## src/rtl/acorn_ad_process_pkg.sv

```systemverilog
// acorn_ad_process_pkg: shared ACORN-128 constants, AD-phase FSM encoding and round helpers.
// Contents: state/pad/ca step counts, per-phase default ca/cb, maj/ch boolean helpers.
package acorn_ad_process_pkg;
  localparam int ACORN_STATE_W   = 293;
  localparam int ACORN_PAD_STEPS = 256;
  localparam int ACORN_CA_STEPS  = 128;
  localparam logic AD_CA  = 1'b1;
  localparam logic AD_CB  = 1'b1;
  localparam logic ENC_CB = 1'b0;
  typedef enum logic [2:0] {
    S_IDLE,
    S_WAIT_BYTE,
    S_AD_BITS,
    S_PAD,
    S_DONE
  } ad_state_e;
  function automatic logic maj(input logic x, input logic y, input logic z);
    return (x & y) ^ (x & z) ^ (y & z);
  endfunction
  function automatic logic ch(input logic x, input logic y, input logic z);
    return (x & y) ^ (~x & z);
  endfunction
endpackage

```

## src/rtl/state_update128.sv

```systemverilog
// state_update128: one combinational ACORN-128 state-update step.
// Ports: i_state (current 293-bit state), i_mbit (message bit), i_ca/i_cb (control bits),
//        o_state (state after one step).
module state_update128
  import acorn_ad_process_pkg::*;
(
  input  logic [ACORN_STATE_W-1:0] i_state,
  input  logic                     i_mbit,
  input  logic                     i_ca,
  input  logic                     i_cb,
  output logic [ACORN_STATE_W-1:0] o_state
);
  logic [ACORN_STATE_W-1:0] w_s;
  logic                     w_ks;
  logic                     w_f;
  // LFSR folds are applied top-down so each reads the not-yet-updated lower tap.
  always_comb begin
    w_s      = i_state;
    w_s[289] = w_s[289] ^ w_s[235] ^ w_s[230];
    w_s[230] = w_s[230] ^ w_s[196] ^ w_s[193];
    w_s[193] = w_s[193] ^ w_s[160] ^ w_s[154];
    w_s[154] = w_s[154] ^ w_s[111] ^ w_s[107];
    w_s[107] = w_s[107] ^ w_s[66] ^ w_s[61];
    w_s[61]  = w_s[61] ^ w_s[23] ^ w_s[0];
    w_ks     = w_s[12] ^ w_s[154] ^ maj(w_s[235], w_s[61], w_s[193]) ^ ch(w_s[230], w_s[111], w_s[66]);
    w_f      = w_s[0] ^ ~w_s[107] ^ maj(w_s[244], w_s[23], w_s[160]) ^ (i_ca & w_s[196]) ^ (i_cb & w_ks);
    o_state  = {w_f ^ i_mbit, w_s[ACORN_STATE_W-1:1]};
  end
endmodule

```

## src/rtl/acorn_ad_process.sv

```systemverilog
// acorn_ad_process: ACORN-128 associated-data absorption and 256-step AD padding.
// Ports: clk, rst (async active-high), start_i/ad_empty_i/state_in (phase load),
//        ad_valid_i/ad_data_i/ad_last_i/ad_ready_o (AD byte stream, LSB first),
//        state_out (state register), busy_o, done_o, ad_bitlen_o (absorbed AD bits).
// Optional: define ACORN_AD_LENCOUNT_EN to build the saturating 64-bit AD bit counter;
//           otherwise ad_bitlen_o is tied to 0.
module acorn_ad_process
  import acorn_ad_process_pkg::*;
#(
  parameter int STATE_W   = ACORN_STATE_W,
  parameter int PAD_STEPS = ACORN_PAD_STEPS,
  parameter int CA_STEPS  = ACORN_CA_STEPS
) (
  input  logic               clk,
  input  logic               rst,
  input  logic               start_i,
  input  logic               ad_empty_i,
  input  logic [STATE_W-1:0] state_in,
  input  logic               ad_valid_i,
  input  logic [7:0]         ad_data_i,
  input  logic               ad_last_i,
  output logic               ad_ready_o,
  output logic [STATE_W-1:0] state_out,
  output logic               busy_o,
  output logic               done_o,
  output logic [63:0]        ad_bitlen_o
);
  ad_state_e          r_state;
  ad_state_e          w_next;
  logic [STATE_W-1:0] r_sreg;
  logic [STATE_W-1:0] w_nstate;
  logic [7:0]         r_byte;
  logic               r_last;
  logic [2:0]         r_bitcnt;
  logic [7:0]         r_pad;
  logic               r_done;
  logic               w_start;
  logic               w_step;
  logic               w_mbit;
  logic               w_ca;
  logic               w_cb;
  assign w_start   = start_i && (r_state == S_IDLE || r_state == S_DONE);
  assign state_out = r_sreg;
  assign done_o    = r_done;
  always_ff @(posedge clk or posedge rst)
    if (rst) r_state <= S_IDLE;
    else r_state <= w_next;
  always_comb begin
    w_next = r_state;
    case (r_state)
      S_IDLE, S_DONE: w_next = start_i ? (ad_empty_i ? S_PAD : S_WAIT_BYTE) : r_state;
      S_WAIT_BYTE:    w_next = ad_valid_i ? S_AD_BITS : S_WAIT_BYTE;
      S_AD_BITS:      w_next = r_bitcnt == 3'd7 ? (r_last ? S_PAD : S_WAIT_BYTE) : S_AD_BITS;
      S_PAD:          w_next = r_pad == 8'(PAD_STEPS - 1) ? S_DONE : S_PAD;
      default:        w_next = S_IDLE;
    endcase
  end
  always_comb begin
    ad_ready_o = r_state == S_WAIT_BYTE;
    busy_o     = r_state == S_WAIT_BYTE || r_state == S_AD_BITS || r_state == S_PAD;
    w_step     = r_state == S_AD_BITS || r_state == S_PAD;
    w_mbit     = r_state == S_AD_BITS ? r_byte[r_bitcnt] : r_pad == 8'd0;
    w_ca       = r_state == S_AD_BITS ? AD_CA : r_pad < 8'(CA_STEPS);
    w_cb       = AD_CB;
  end
  state_update128 u_round (
    .i_state(r_sreg),
    .i_mbit (w_mbit),
    .i_ca   (w_ca),
    .i_cb   (w_cb),
    .o_state(w_nstate)
  );
  // done_o trails DONE entry by one cycle and drops on the edge that restarts the phase.
  always_ff @(posedge clk or posedge rst)
    if (rst) begin
      r_sreg   <= '0;
      r_byte   <= '0;
      r_last   <= 1'b0;
      r_bitcnt <= '0;
      r_pad    <= '0;
      r_done   <= 1'b0;
    end else begin
      if (w_start) r_sreg <= state_in;
      else if (w_step) r_sreg <= w_nstate;
      if (w_start) r_pad <= '0;
      else if (r_state == S_PAD) r_pad <= r_pad + 8'd1;
      if (ad_ready_o && ad_valid_i) begin
        r_byte   <= ad_data_i;
        r_last   <= ad_last_i;
        r_bitcnt <= '0;
      end else if (r_state == S_AD_BITS) r_bitcnt <= r_bitcnt + 3'd1;
      r_done <= r_state == S_DONE && !start_i;
    end
`ifdef ACORN_AD_LENCOUNT_EN
  logic [63:0] r_bitlen;
  always_ff @(posedge clk or posedge rst)
    if (rst) r_bitlen <= '0;
    else if (w_start) r_bitlen <= '0;
    else if (r_state == S_AD_BITS && r_bitlen != '1) r_bitlen <= r_bitlen + 64'd1;
  assign ad_bitlen_o = r_bitlen;
`else
  assign ad_bitlen_o = '0;
`endif
endmodule
```

## config.mk

```make
export PLATFORM = ihp-sg13g2
export DESIGN_NAME = acorn_ad_process
export DESIGN_NICKNAME = d
export VERILOG_FILES = /design/src/rtl/acorn_ad_process_pkg.sv /design/src/rtl/state_update128.sv /design/src/rtl/acorn_ad_process.sv
export SDC_FILE = /design/constraint.sdc
export NUM_CORES = 1
export LEC_CHECK = 0
export BUFFER_PORTS_ARGS = -buffer_cell sg13g2_buf_2
export CORE_MARGIN = 20
export CORE_UTILIZATION = 49
export CTS_CLUSTER_DIAMETER = 60
export CTS_CLUSTER_SIZE = 5
export DETAILED_ROUTE_END_ITERATION = 6
export PLACE_DENSITY_LB_ADDON = 0.25
export SETUP_SLACK_MARGIN = 0.3
export SLEW_MARGIN = 20
export SYNTH_ARGS = -nofsm -noshare
export SYNTH_HDL_FRONTEND = slang
export SYNTH_SLANG_ARGS = --single-unit
export TNS_END_PERCENT = 20
```

## constraint.sdc

```tcl
create_clock -name clk -period 9.61 [get_ports clk]
set_input_delay 1.922 -clock clk [delete_from_list [all_inputs] [get_ports clk]]
set_output_delay 1.922 -clock clk [all_outputs]
set_load 0.02 [all_outputs]
```

==> reports/metrics.yaml, run 1 <==
detailed_routing:
  detail_route.iter0.violations: 677
  vias_per_cell: 6.04
  drc: 0
  wire_per_inst_um: 34.1
  dr.pass1.iters: 5
  vias: 13587
  drtAntennaViolNets: 0
  routed_wl_mm: 76.6
grt:
  use_metal2: 0.306
  grt_busiest_layer: "Metal2"
  gr-usage-metal3: 0.224
  antenna_found_initial: 0
  track_usage: 0.132
  grt-ovfl-total: 0
  first_global_vias: 13967
  grt_max_degree: 17
  grt_pass1_wl_mm: 109
  metal4_usage: 0.00463
placement:
  io_buffers: 602
  pre_cts_ws_ns: 5.88
  gp_congestion: 0.661
  detailed_place_hpwl_mm: 62.8
synthesis:
  synth.area.mux_share: 0.0144
  seq_area_frac_synth: 0.603
  yosysWarnings: 1
  syn_area_um2: 25700
  synth_comb_area_leader: "simple AND/OR/NAND/NOR gates"
  synth_compound_area_frac: 0.131
  synthSimpleGateAreaFrac: 0.182
  synth_cells: 1480
  ys_ff_latch: 317
  synth_xor_area_frac: 0.0135
  avgSynthCellArea_um2: 17.4
  yosysUniqueCellTypes: 30
sta:
  relSlewSlack: 0.843
  whs_ns: 0.297
  hold_violations: 0
  drv_fanout: 1
  worst_slack_ns: 6.23
  rsz0062_at_grt: "false"
  slew_viol_final: 0
  finalCritPeriodShare: 0.352
  max_freq_mhz: 296
  fin_crit_ns: 3.38
  setup-violations-final: 0
  worst_pin_slew_ns: 0.393
  tns_ns: 0
  skew_ns: 0.00640
power_and_ir_drop:
  clockPowerShare: 0.253
  comb_power_share: 0.299
  irDropWorstVdd_uv: 4350
  intPower_mw: 4.63
  p_seq_frac: 0.449
  switchingPower_mw: 2.07
  powerDensity_nw_per_um2: 190
  sw_frac_of_total: 0.309
  p_leak_nw: 1270
floorplan:
  pin_count: 667
  die_w_um: 269
  start_util: 0.504
  die_area_um2: 72500
  row_count: 59
  num_tap_cells: 0
  die_height_um: 269
  core_um2: 51100
cells_and_area:
  final_common_cell: "buf_2"
  diodes: 0
  drive_gt1_frac: 0.306
  area_growth_pct: 37.2
  layout.nets: 2555
  final_cell_mix: "buf_2 (602), nand2_1 (577), dfrbpq_1 (317)"
critical_path:
  worst_ep_arrival_time_ns: 3.65
  worst_setup_path_end_kind: "flip-flop"
  crit_fanout: 8
  startpoint_type: "primary input"
  worstPathRequired_ns: 9.87
  setup.worst_path.class: "primary input to flip-flop"
clock_tree:
  cts_buffers: 81
  cts_setup_buffers: 0
  insertion_delay_ns: 0.38
  h-tree-depth: 4
  clkTransAtPathRegs_ns: 0.02
  ctsHoldBuffers: 0
  clock-sinks: 317
  clock_path_buffers: 3
  cts_tree: "done"
  cts_resized: 0
  cts_root_buffer: "buf_8"
flow_run:
  cap_violations: 0
status:
  violations: "fanout limit"
  outcome: "complete, but fails checks"
min_path:
  hp-class: "flip-flop to flip-flop"
[per-layer routing]
layer	vias to the layer above	wire, um
Metal5	-	41
Metal4	8	2580
Metal3	398	36200
Metal2	6402	37800
Metal1	6779	-
[final cells by class]
class                           count  area [um2]
Multi-Input combinational cell    987        8780
Fill cell                        2399       15700
Tie cell                           64         464
Sequential cell                   317       15500
Inverter                            2        10.9
Timing Repair Buffer              795        6860
Clock inverter                      3        16.3
Clock buffer                       81        3650
[cell families (layout without fill, tap and decap cells)]
logic type	count (synthesis)	count (layout)
XOR/XNOR	24	24
AO/OA/AOI/OAI	313	313
flip-flops	317	317
buffers and inverters	175	881
AND/OR/NAND/NOR	632	632
multiplexers	18	18
other	1	64
[critical path, stage by stage]
cell	delay, ns
buf_2	0.06
and2_1	0.10
nor2_1	0.23
buf_1	0.22
buf_1	0.22
buf_1	0.21
buf_1	0.18
buf_1	0.17
buf_1	0.18
nand2_1	0.09
nand2_1	0.05
[synth_stat cells]
cell type  count  area share
a22oi_1      291        0.12
inv_1          2     0.00042
buf_2         43       0.015
mux2_1        14      0.0099
nand3b_1       1     0.00049
nand2b_1       3      0.0011
nor4_1         2     0.00085
buf_16         1      0.0018
buf_4          2      0.0011
and3_1         1     0.00049
nor3_1         3      0.0011
mux4_1         2      0.0030
nand2b_2       1     0.00056
buf_1        125       0.035
nor2_1        18      0.0051
o21ai_1       12      0.0042
mux2_2         2      0.0016
and4_1         1     0.00056
tielo          1     0.00028
xor2_1        13      0.0073
nand3_1       15      0.0053
a21o_1         5      0.0025
xnor2_1       11      0.0062
nor2b_1        2     0.00070
a21oi_1        5      0.0018
nand2_1      577        0.16
nor2_2         2     0.00085
buf_8          2      0.0018
dfrbpq_1     317        0.60
and2_1         6      0.0021
[registers in the layout, summed over array words and instances, names as in the netlist]
signal     count
r_byte         8
state_out    293
done_o         1
r_last         1
r_bitcnt       3
r_state        3
r_pad          8
[final timing paths]
check,startpoint,to,slack [ns],cells past startpoint
max in group asynchronous,rst,state_out[100],6.48,7
worst max-delay path,start_i,state_out[142],6.23,11
worst min register to register,state_out[72],state_out[72],0.30,2
worst max register to register,r_state[1],state_out[173],6.85,14
min in group asynchronous,rst,state_out[191],1.93,2
worst min-delay path,state_out[72],state_out[72],0.30,2
[through the flow]
stage                     cell area [um2]  total power, mW  instances  utilization
after floorplan                     26200             4.15       1543            -
after global placement              31700             4.93       2165        0.620
after detailed placement            31700             4.99       2165        0.620
after CTS                           35300             6.69       2249        0.692
after global routing                35300             6.98       2249        0.692
final                               35300             6.70       2249        0.692
[power groups by stage]
stage | combinational [mW] | sequential, mW | clock (mW)
2_1_floorplan | 0.916 | 3.23 | 0
3_3_place_gp | 1.94 | 2.99 | 0
3_5_place_dp | 1.98 | 3.00 | 0
4_1_cts | 1.99 | 3.00 | 1.70
5_1_grt | 2.17 | 3.05 | 1.75
6_report | 2.00 | 3.01 | 1.69
No activity file was read; power rests on OpenSTA's default activity.
==> inputs of run 2 (changes only) <==
==> constraint.sdc (replaced) <==
create_clock -name clk -period 3.45 [get_ports clk]
set_input_delay 0.69 -clock clk [delete_from_list [all_inputs] [get_ports clk]]
set_output_delay 0.69 -clock clk [all_outputs]
set_load 0.02 [all_outputs]
==> reports/metrics.yaml, run 2 (synthesized netlist as in run 1, its figures left out) <==
sta:
  skew_ns: 0.00759  # +0.00119 ns
  setup-violations-final: 0  # unchanged
  max_freq_mhz: 458
  rsz0062_at_grt: "false"
  tns_ns: 0  # unchanged
  worst_pin_slew_ns: 0.533  # +0.139 ns
  finalCritPeriodShare: 0.633
  hold_violations: 0  # unchanged
  worst_slack_ns: 1.27  # -4.96 ns
  slew_viol_final: 0  # unchanged
  relSlewSlack: 0.788  # -0.0556
  fin_crit_ns: 2.18
  drv_fanout: 1  # unchanged
critical_path:
  reg2reg_depth: 10  # -4
  setup.worst_path.class: "flip-flop to flip-flop"
  worstPathRequired_ns: 3.71  # -6.16 ns
  startpoint_type: "flip-flop"
  cp-startpoint: "r_state[1]"
  r2r_slack_ns: 1.27  # -5.58 ns
  timing.rr.end: "state_out[13]"
  worst_setup_path_end_kind: "flip-flop"
  worst_ep_arrival_time_ns: 2.45  # -1.20 ns
  r2r_start: "r_state[1]"
  crit_fanout: 8  # unchanged
min_path:
  hp-class: "flip-flop to flip-flop"
  whs_endpoint: "state_out[127]"
  worst_hold_path.num_cells: 2  # unchanged
  hold_path_startpoint: "state_out[127]"
detailed_routing:
  routed-wl-metal3_mm: 36.5  # +0.89%
  topRoutingLayerUsed: "Metal5"
  drtAntennaViolNets: 0  # unchanged
  dr.pass1.iters: 5  # unchanged
  drt-metal2-wl_mm: 38.7  # +2.3%
  detail_route.iter0.violations: 914  # +35%
  drc: 0  # unchanged
  wl_metal4_mm: 2.46  # -4.7%
  vias_per_cell: 6.08  # +0.60%
  routed_wl_mm: 77.8  # +1.5%
  wire_per_inst_um: 34.5  # +1.3%
  vias: 13699  # +0.82%
clock_tree:
  cts_root_buffer: "buf_8"
  ctsHoldBuffers: 0  # unchanged
  clock-sinks: 317  # unchanged
  cts_buffers: 81  # unchanged
  cts_resized: 0  # unchanged
  cts_tree: "done"
  clock_path_buffers: 3  # unchanged
  clkTransAtPathRegs_ns: 0.02  # about the same
  insertion_delay_ns: 0.38  # about the same
  h-tree-depth: 4  # unchanged
  cts_setup_buffers: 0  # unchanged
status:
  outcome: "complete, but fails checks"
  violations: "fanout limit"
cells_and_area:
  layout.nets: 2562  # +0.27%
  diodes: 0  # unchanged
  final_cell_mix: "buf_2 (607), nand2_1 (577), dfrbpq_1 (317)"
  final_common_cell: "buf_2"
  fillers: 2333  # -2.8%
  area_growth_pct: 37.4
  largest_reg_flops: 293  # unchanged
  drive_gt1_frac: 0.308  # +0.00243
grt:
  grt_pass1_wl_mm: 111  # +1.9%
  antenna_found_initial: 0  # unchanged
  grt_max_degree: 17  # unchanged
  first_global_vias: 13920  # -0.34%
  grt-ovfl-total: 0  # unchanged
  track_usage: 0.135  # +0.00301
floorplan:
  die_height_um: 269  # unchanged
  die_w_um: 269  # unchanged
  num_tap_cells: 0  # unchanged
  pin_count: 667  # unchanged
  start_util: 0.504  # unchanged
  core_um2: 51100  # unchanged
  die_area_um2: 72500  # unchanged
  row_count: 59  # unchanged
placement:
  detailed_place_hpwl_mm: 63.2  # +0.57%
  io_buffers: 602  # unchanged
  pre_cts_ws_ns: 1.14  # -4.74 ns
  gp_congestion: 0.645  # -2.4%
flow_run:
  cap_violations: 0  # unchanged
power_and_ir_drop:
  p_leak_nw: 1280  # +0.68%
  fin_total_pwr_mw: 18.7  # +180%
  powerDensity_nw_per_um2: 530  # +180%
  irDropWorstVdd_uv: 12400  # +180%
-- run 2: layout make-up --
type | count | area (um2) | area share
timing repair buffer | 802 | 6920 | 0.196
tie | 64 | 464 | 0.0131
sequential | 317 | 15500 | 0.439
multi-input combinational | 987 | 8780 | 0.248
clock buffer | 82 | 3680 | 0.104
inverter | 2 | 16.3 | 0.000461
-- run 2: worst max-delay path, cell delays in order, from the launching register on --
cell      delay, ns
dfrbpq_1       0.18
buf_1          0.16
inv_1          0.10
nor2_1         0.43
buf_1          0.28
buf_1          0.21
buf_1          0.18
buf_1          0.16
buf_1          0.19
a22oi_1        0.13
nand2_1        0.05
-- run 2: worst max path at each step --
stage	end	slack, ns	cells past startpoint
2_1_floorplan	done_o	1.17	1
5_1_grt	state_out[245]	1.05	10
3_5_place_dp	state_out[245]	1.14	9
4_1_cts	state_out[245]	1.26	10
3_3_place_gp	state_out[281]	1.22	9
6_report	state_out[13]	1.27	10
-- run 2: stage by stage --
stage	utilization	cells	hold WS [ns]	cell area, um2
5_1_grt	0.693	2254	0.315	35400
4_1_cts	0.693	2254	0.297	35400
2_1_floorplan	-	1543	0.299	26200
6_report	0.693	2254	0.299	35400
3_5_place_dp	0.621	2172	0.292	31700
3_3_place_gp	0.621	2172	0.287	31700
-- run 2: report_power, final --
group	total, mW	switching (mW)	internal, mW
combinational	5.61	3.48	2.13
sequential	8.39	0.991	7.40
clock	4.75	1.35	3.40
-- run 2: metal layers --
metal / vias to the layer above / track usage
Metal5: - / 0
Metal3: 371 / 0.225
Metal1: 6777 / -
Metal2: 6542 / 0.319
Metal4: 9 / 0.00333
==> inputs of run 3 (changes only) <==
--- a/config.mk
+++ b/config.mk
@@ -7,7 +7,7 @@
 export LEC_CHECK = 0
 export BUFFER_PORTS_ARGS = -buffer_cell sg13g2_buf_2
 export CORE_MARGIN = 20
-export CORE_UTILIZATION = 49
+export CORE_UTILIZATION = 44
 export CTS_CLUSTER_DIAMETER = 60
 export CTS_CLUSTER_SIZE = 5
 export DETAILED_ROUTE_END_ITERATION = 6
==> constraint.sdc (replaced) <==
create_clock -name clk -period 1.8 [get_ports clk]
set_input_delay 0.36 -clock clk [delete_from_list [all_inputs] [get_ports clk]]
set_output_delay 0.36 -clock clk [all_outputs]
set_load 0.02 [all_outputs]
==> reports/metrics.yaml, run 3 (synthesized netlist as in run 1, its figures left out) <==
clock_tree:
  clock-sinks: 317  # unchanged
  clock_path_buffers: 3  # unchanged
  ctsHoldBuffers: 0  # unchanged
  insertion_delay_ns: 0.39  # about the same
  cts_buffers: 81  # unchanged
  cts_tree: "done"
  cts_root_buffer: "buf_8"
  clkTransAtPathRegs_ns: 0.02  # about the same
  h-tree-depth: 4  # unchanged
critical_path:
  startpoint_type: "flip-flop"
  timing.rr.end: "state_out[198]"
  crit_end: "ad_ready_o"
  cp-startpoint: "r_state[0]"
  setup.worst_path.class: "flip-flop to output port"
  reg2reg_depth: 8  # -2
  r2r_slack_ns: 0.37  # -0.90 ns
  r2r_start: "r_state[0]"
  worstPathRequired_ns: 1.44  # -2.27 ns
  crit_fanout: 8  # unchanged
  worst_setup_path_end_kind: "output port"
  worst_ep_arrival_time_ns: 1.09  # -1.36 ns
floorplan:
  core_um2: 57500  # +13%
  die_w_um: 282  # +4.7%
  row_count: 63  # +6.8%
  die_area_um2: 79500  # +9.6%
  pin_count: 667  # unchanged
  num_tap_cells: 0  # unchanged
  die_height_um: 282  # +4.7%
  start_util: 0.448  # -0.0564
sta:
  fin_crit_ns: 1.45
  skew_ns: 0.00798  # +0.000387 ns
  worst_pin_slew_ns: 0.262  # -0.270 ns
  slew_viol_final: 0  # unchanged
  rsz0062_at_grt: "true"
  tns_ns: 0  # unchanged
  hold_violations: 0  # unchanged
  setup-violations-final: 0  # unchanged
  finalCritPeriodShare: 0.804
  relSlewSlack: 0.895  # +0.108
  drv_fanout: 1  # unchanged
  max_freq_mhz: 691
cells_and_area:
  final_cell_mix: "buf_2 (629), nand2_1 (577), dfrbpq_1 (317)"
  diodes: 0  # unchanged
  area_growth_pct: 39.1
  fin_area_um2: 35800  # +1.2%
  largest_reg_flops: 293  # unchanged
  final_common_cell: "buf_2"
  utilization: 0.623  # -0.0701
  layout.nets: 2592  # +1.2%
  drive_gt1_frac: 0.321  # +0.0130
grt:
  grt_pass1_wl_mm: 113  # +1.2%
  track_usage: 0.124  # -0.0108
  grt_max_degree: 17  # unchanged
  grt-ovfl-total: 0  # unchanged
  first_global_vias: 14228  # +2.2%
  antenna_found_initial: 0  # unchanged
placement:
  detailed_place_hpwl_mm: 63.4  # +0.43%
  io_buffers: 602  # unchanged
  gp_congestion: 0.680  # +5.4%
  post_dp_cell_area_um2: 32100  # +1.2%
detailed_routing:
  wire_per_inst_um: 33.9  # -1.7%
  vias_per_cell: 5.99  # -1.5%
  dr.pass1.iters: 5  # unchanged
  drc: 0  # unchanged
  drt-metal2-wl_mm: 37.2  # -3.8%
  routed_wl_mm: 77.4  # -0.43%
  vias: 13675  # -0.18%
  routed-wl-metal3_mm: 38.1  # +4.3%
  drtAntennaViolNets: 0  # unchanged
  detail_route.iter0.violations: 802  # -12%
  wl_metal4_mm: 2.09  # -15%
min_path:
  hp-class: "primary input to flip-flop"
power_and_ir_drop:
  powerDensity_nw_per_um2: 1010  # +91%
  fin_total_pwr_mw: 36.2  # +93%
  p_leak_nw: 1650  # +29%
  irDropWorstVdd_uv: 40200  # +220%
status:
  outcome: "complete, but fails checks"
  violations: "fanout limit"
flow_run:
  cap_violations: 0  # unchanged
## run 3: worst min-delay path by stage
stage              startpoint              to  slack (ns)  cells after the start
6_report        state_in[103]  state_out[103]        0.16                      3
5_1_grt         state_in[182]  state_out[182]        0.11                      3
4_1_cts         state_in[174]  state_out[174]        0.11                      3
3_5_place_dp   state_out[194]  state_out[194]        0.29                      2
3_3_place_gp   state_out[210]  state_out[210]        0.29                      2
2_1_floorplan       r_byte[6]       r_byte[6]        0.30                      1
## run 3: timing repair
item                                   in CTS  in global routing
endpoints found under the hold margin       0                  0
setup buffers                               0                  4
setup endpoints to repair                   2                229
pin swaps                                   0                  0
gates resized for setup                     1                 12
## run 3: stage by stage
step | hold WS, ns | setup WS, ns | std cells
after CTS | 0.115 | 0.298 | 2280
after global routing | 0.110 | 0.259 | 2284
final | 0.158 | 0.353 | 2284
after floorplan | 0.299 | 0.540 | 1543
after global placement | 0.288 | 0.311 | 2198
after detailed placement | 0.289 | 0.287 | 2198
## run 3: critical path, cell delays in order (launching register included)
cell and delay, ns:
dfrbpq_1 0.28, nor2b_2 0.19, and2_1 0.12, buf_2 0.11
## run 3: layout make-up
class / instances / area [um2]
multi-input cells: 987 / 8800
flip-flops and latches: 317 / 15500
inverters: 2 / 23.6
clock buffers: 82 / 3680
tie cells: 64 / 464
fillers: 2888 / 21700
repair buffers: 832 / 7330
## run 3: where the power goes
part	internal [mW]	switching (mW)	total (mW)
clock	6.52	2.57	9.09
sequential	14.2	1.88	16.1
combinational	4.32	6.71	11.0
## run 3: metal layers
layer	share of wire	track usage
Metal5	0.00039	0
Metal4	0.027	0.00265
Metal3	0.49	0.216
Metal2	0.48	0.282
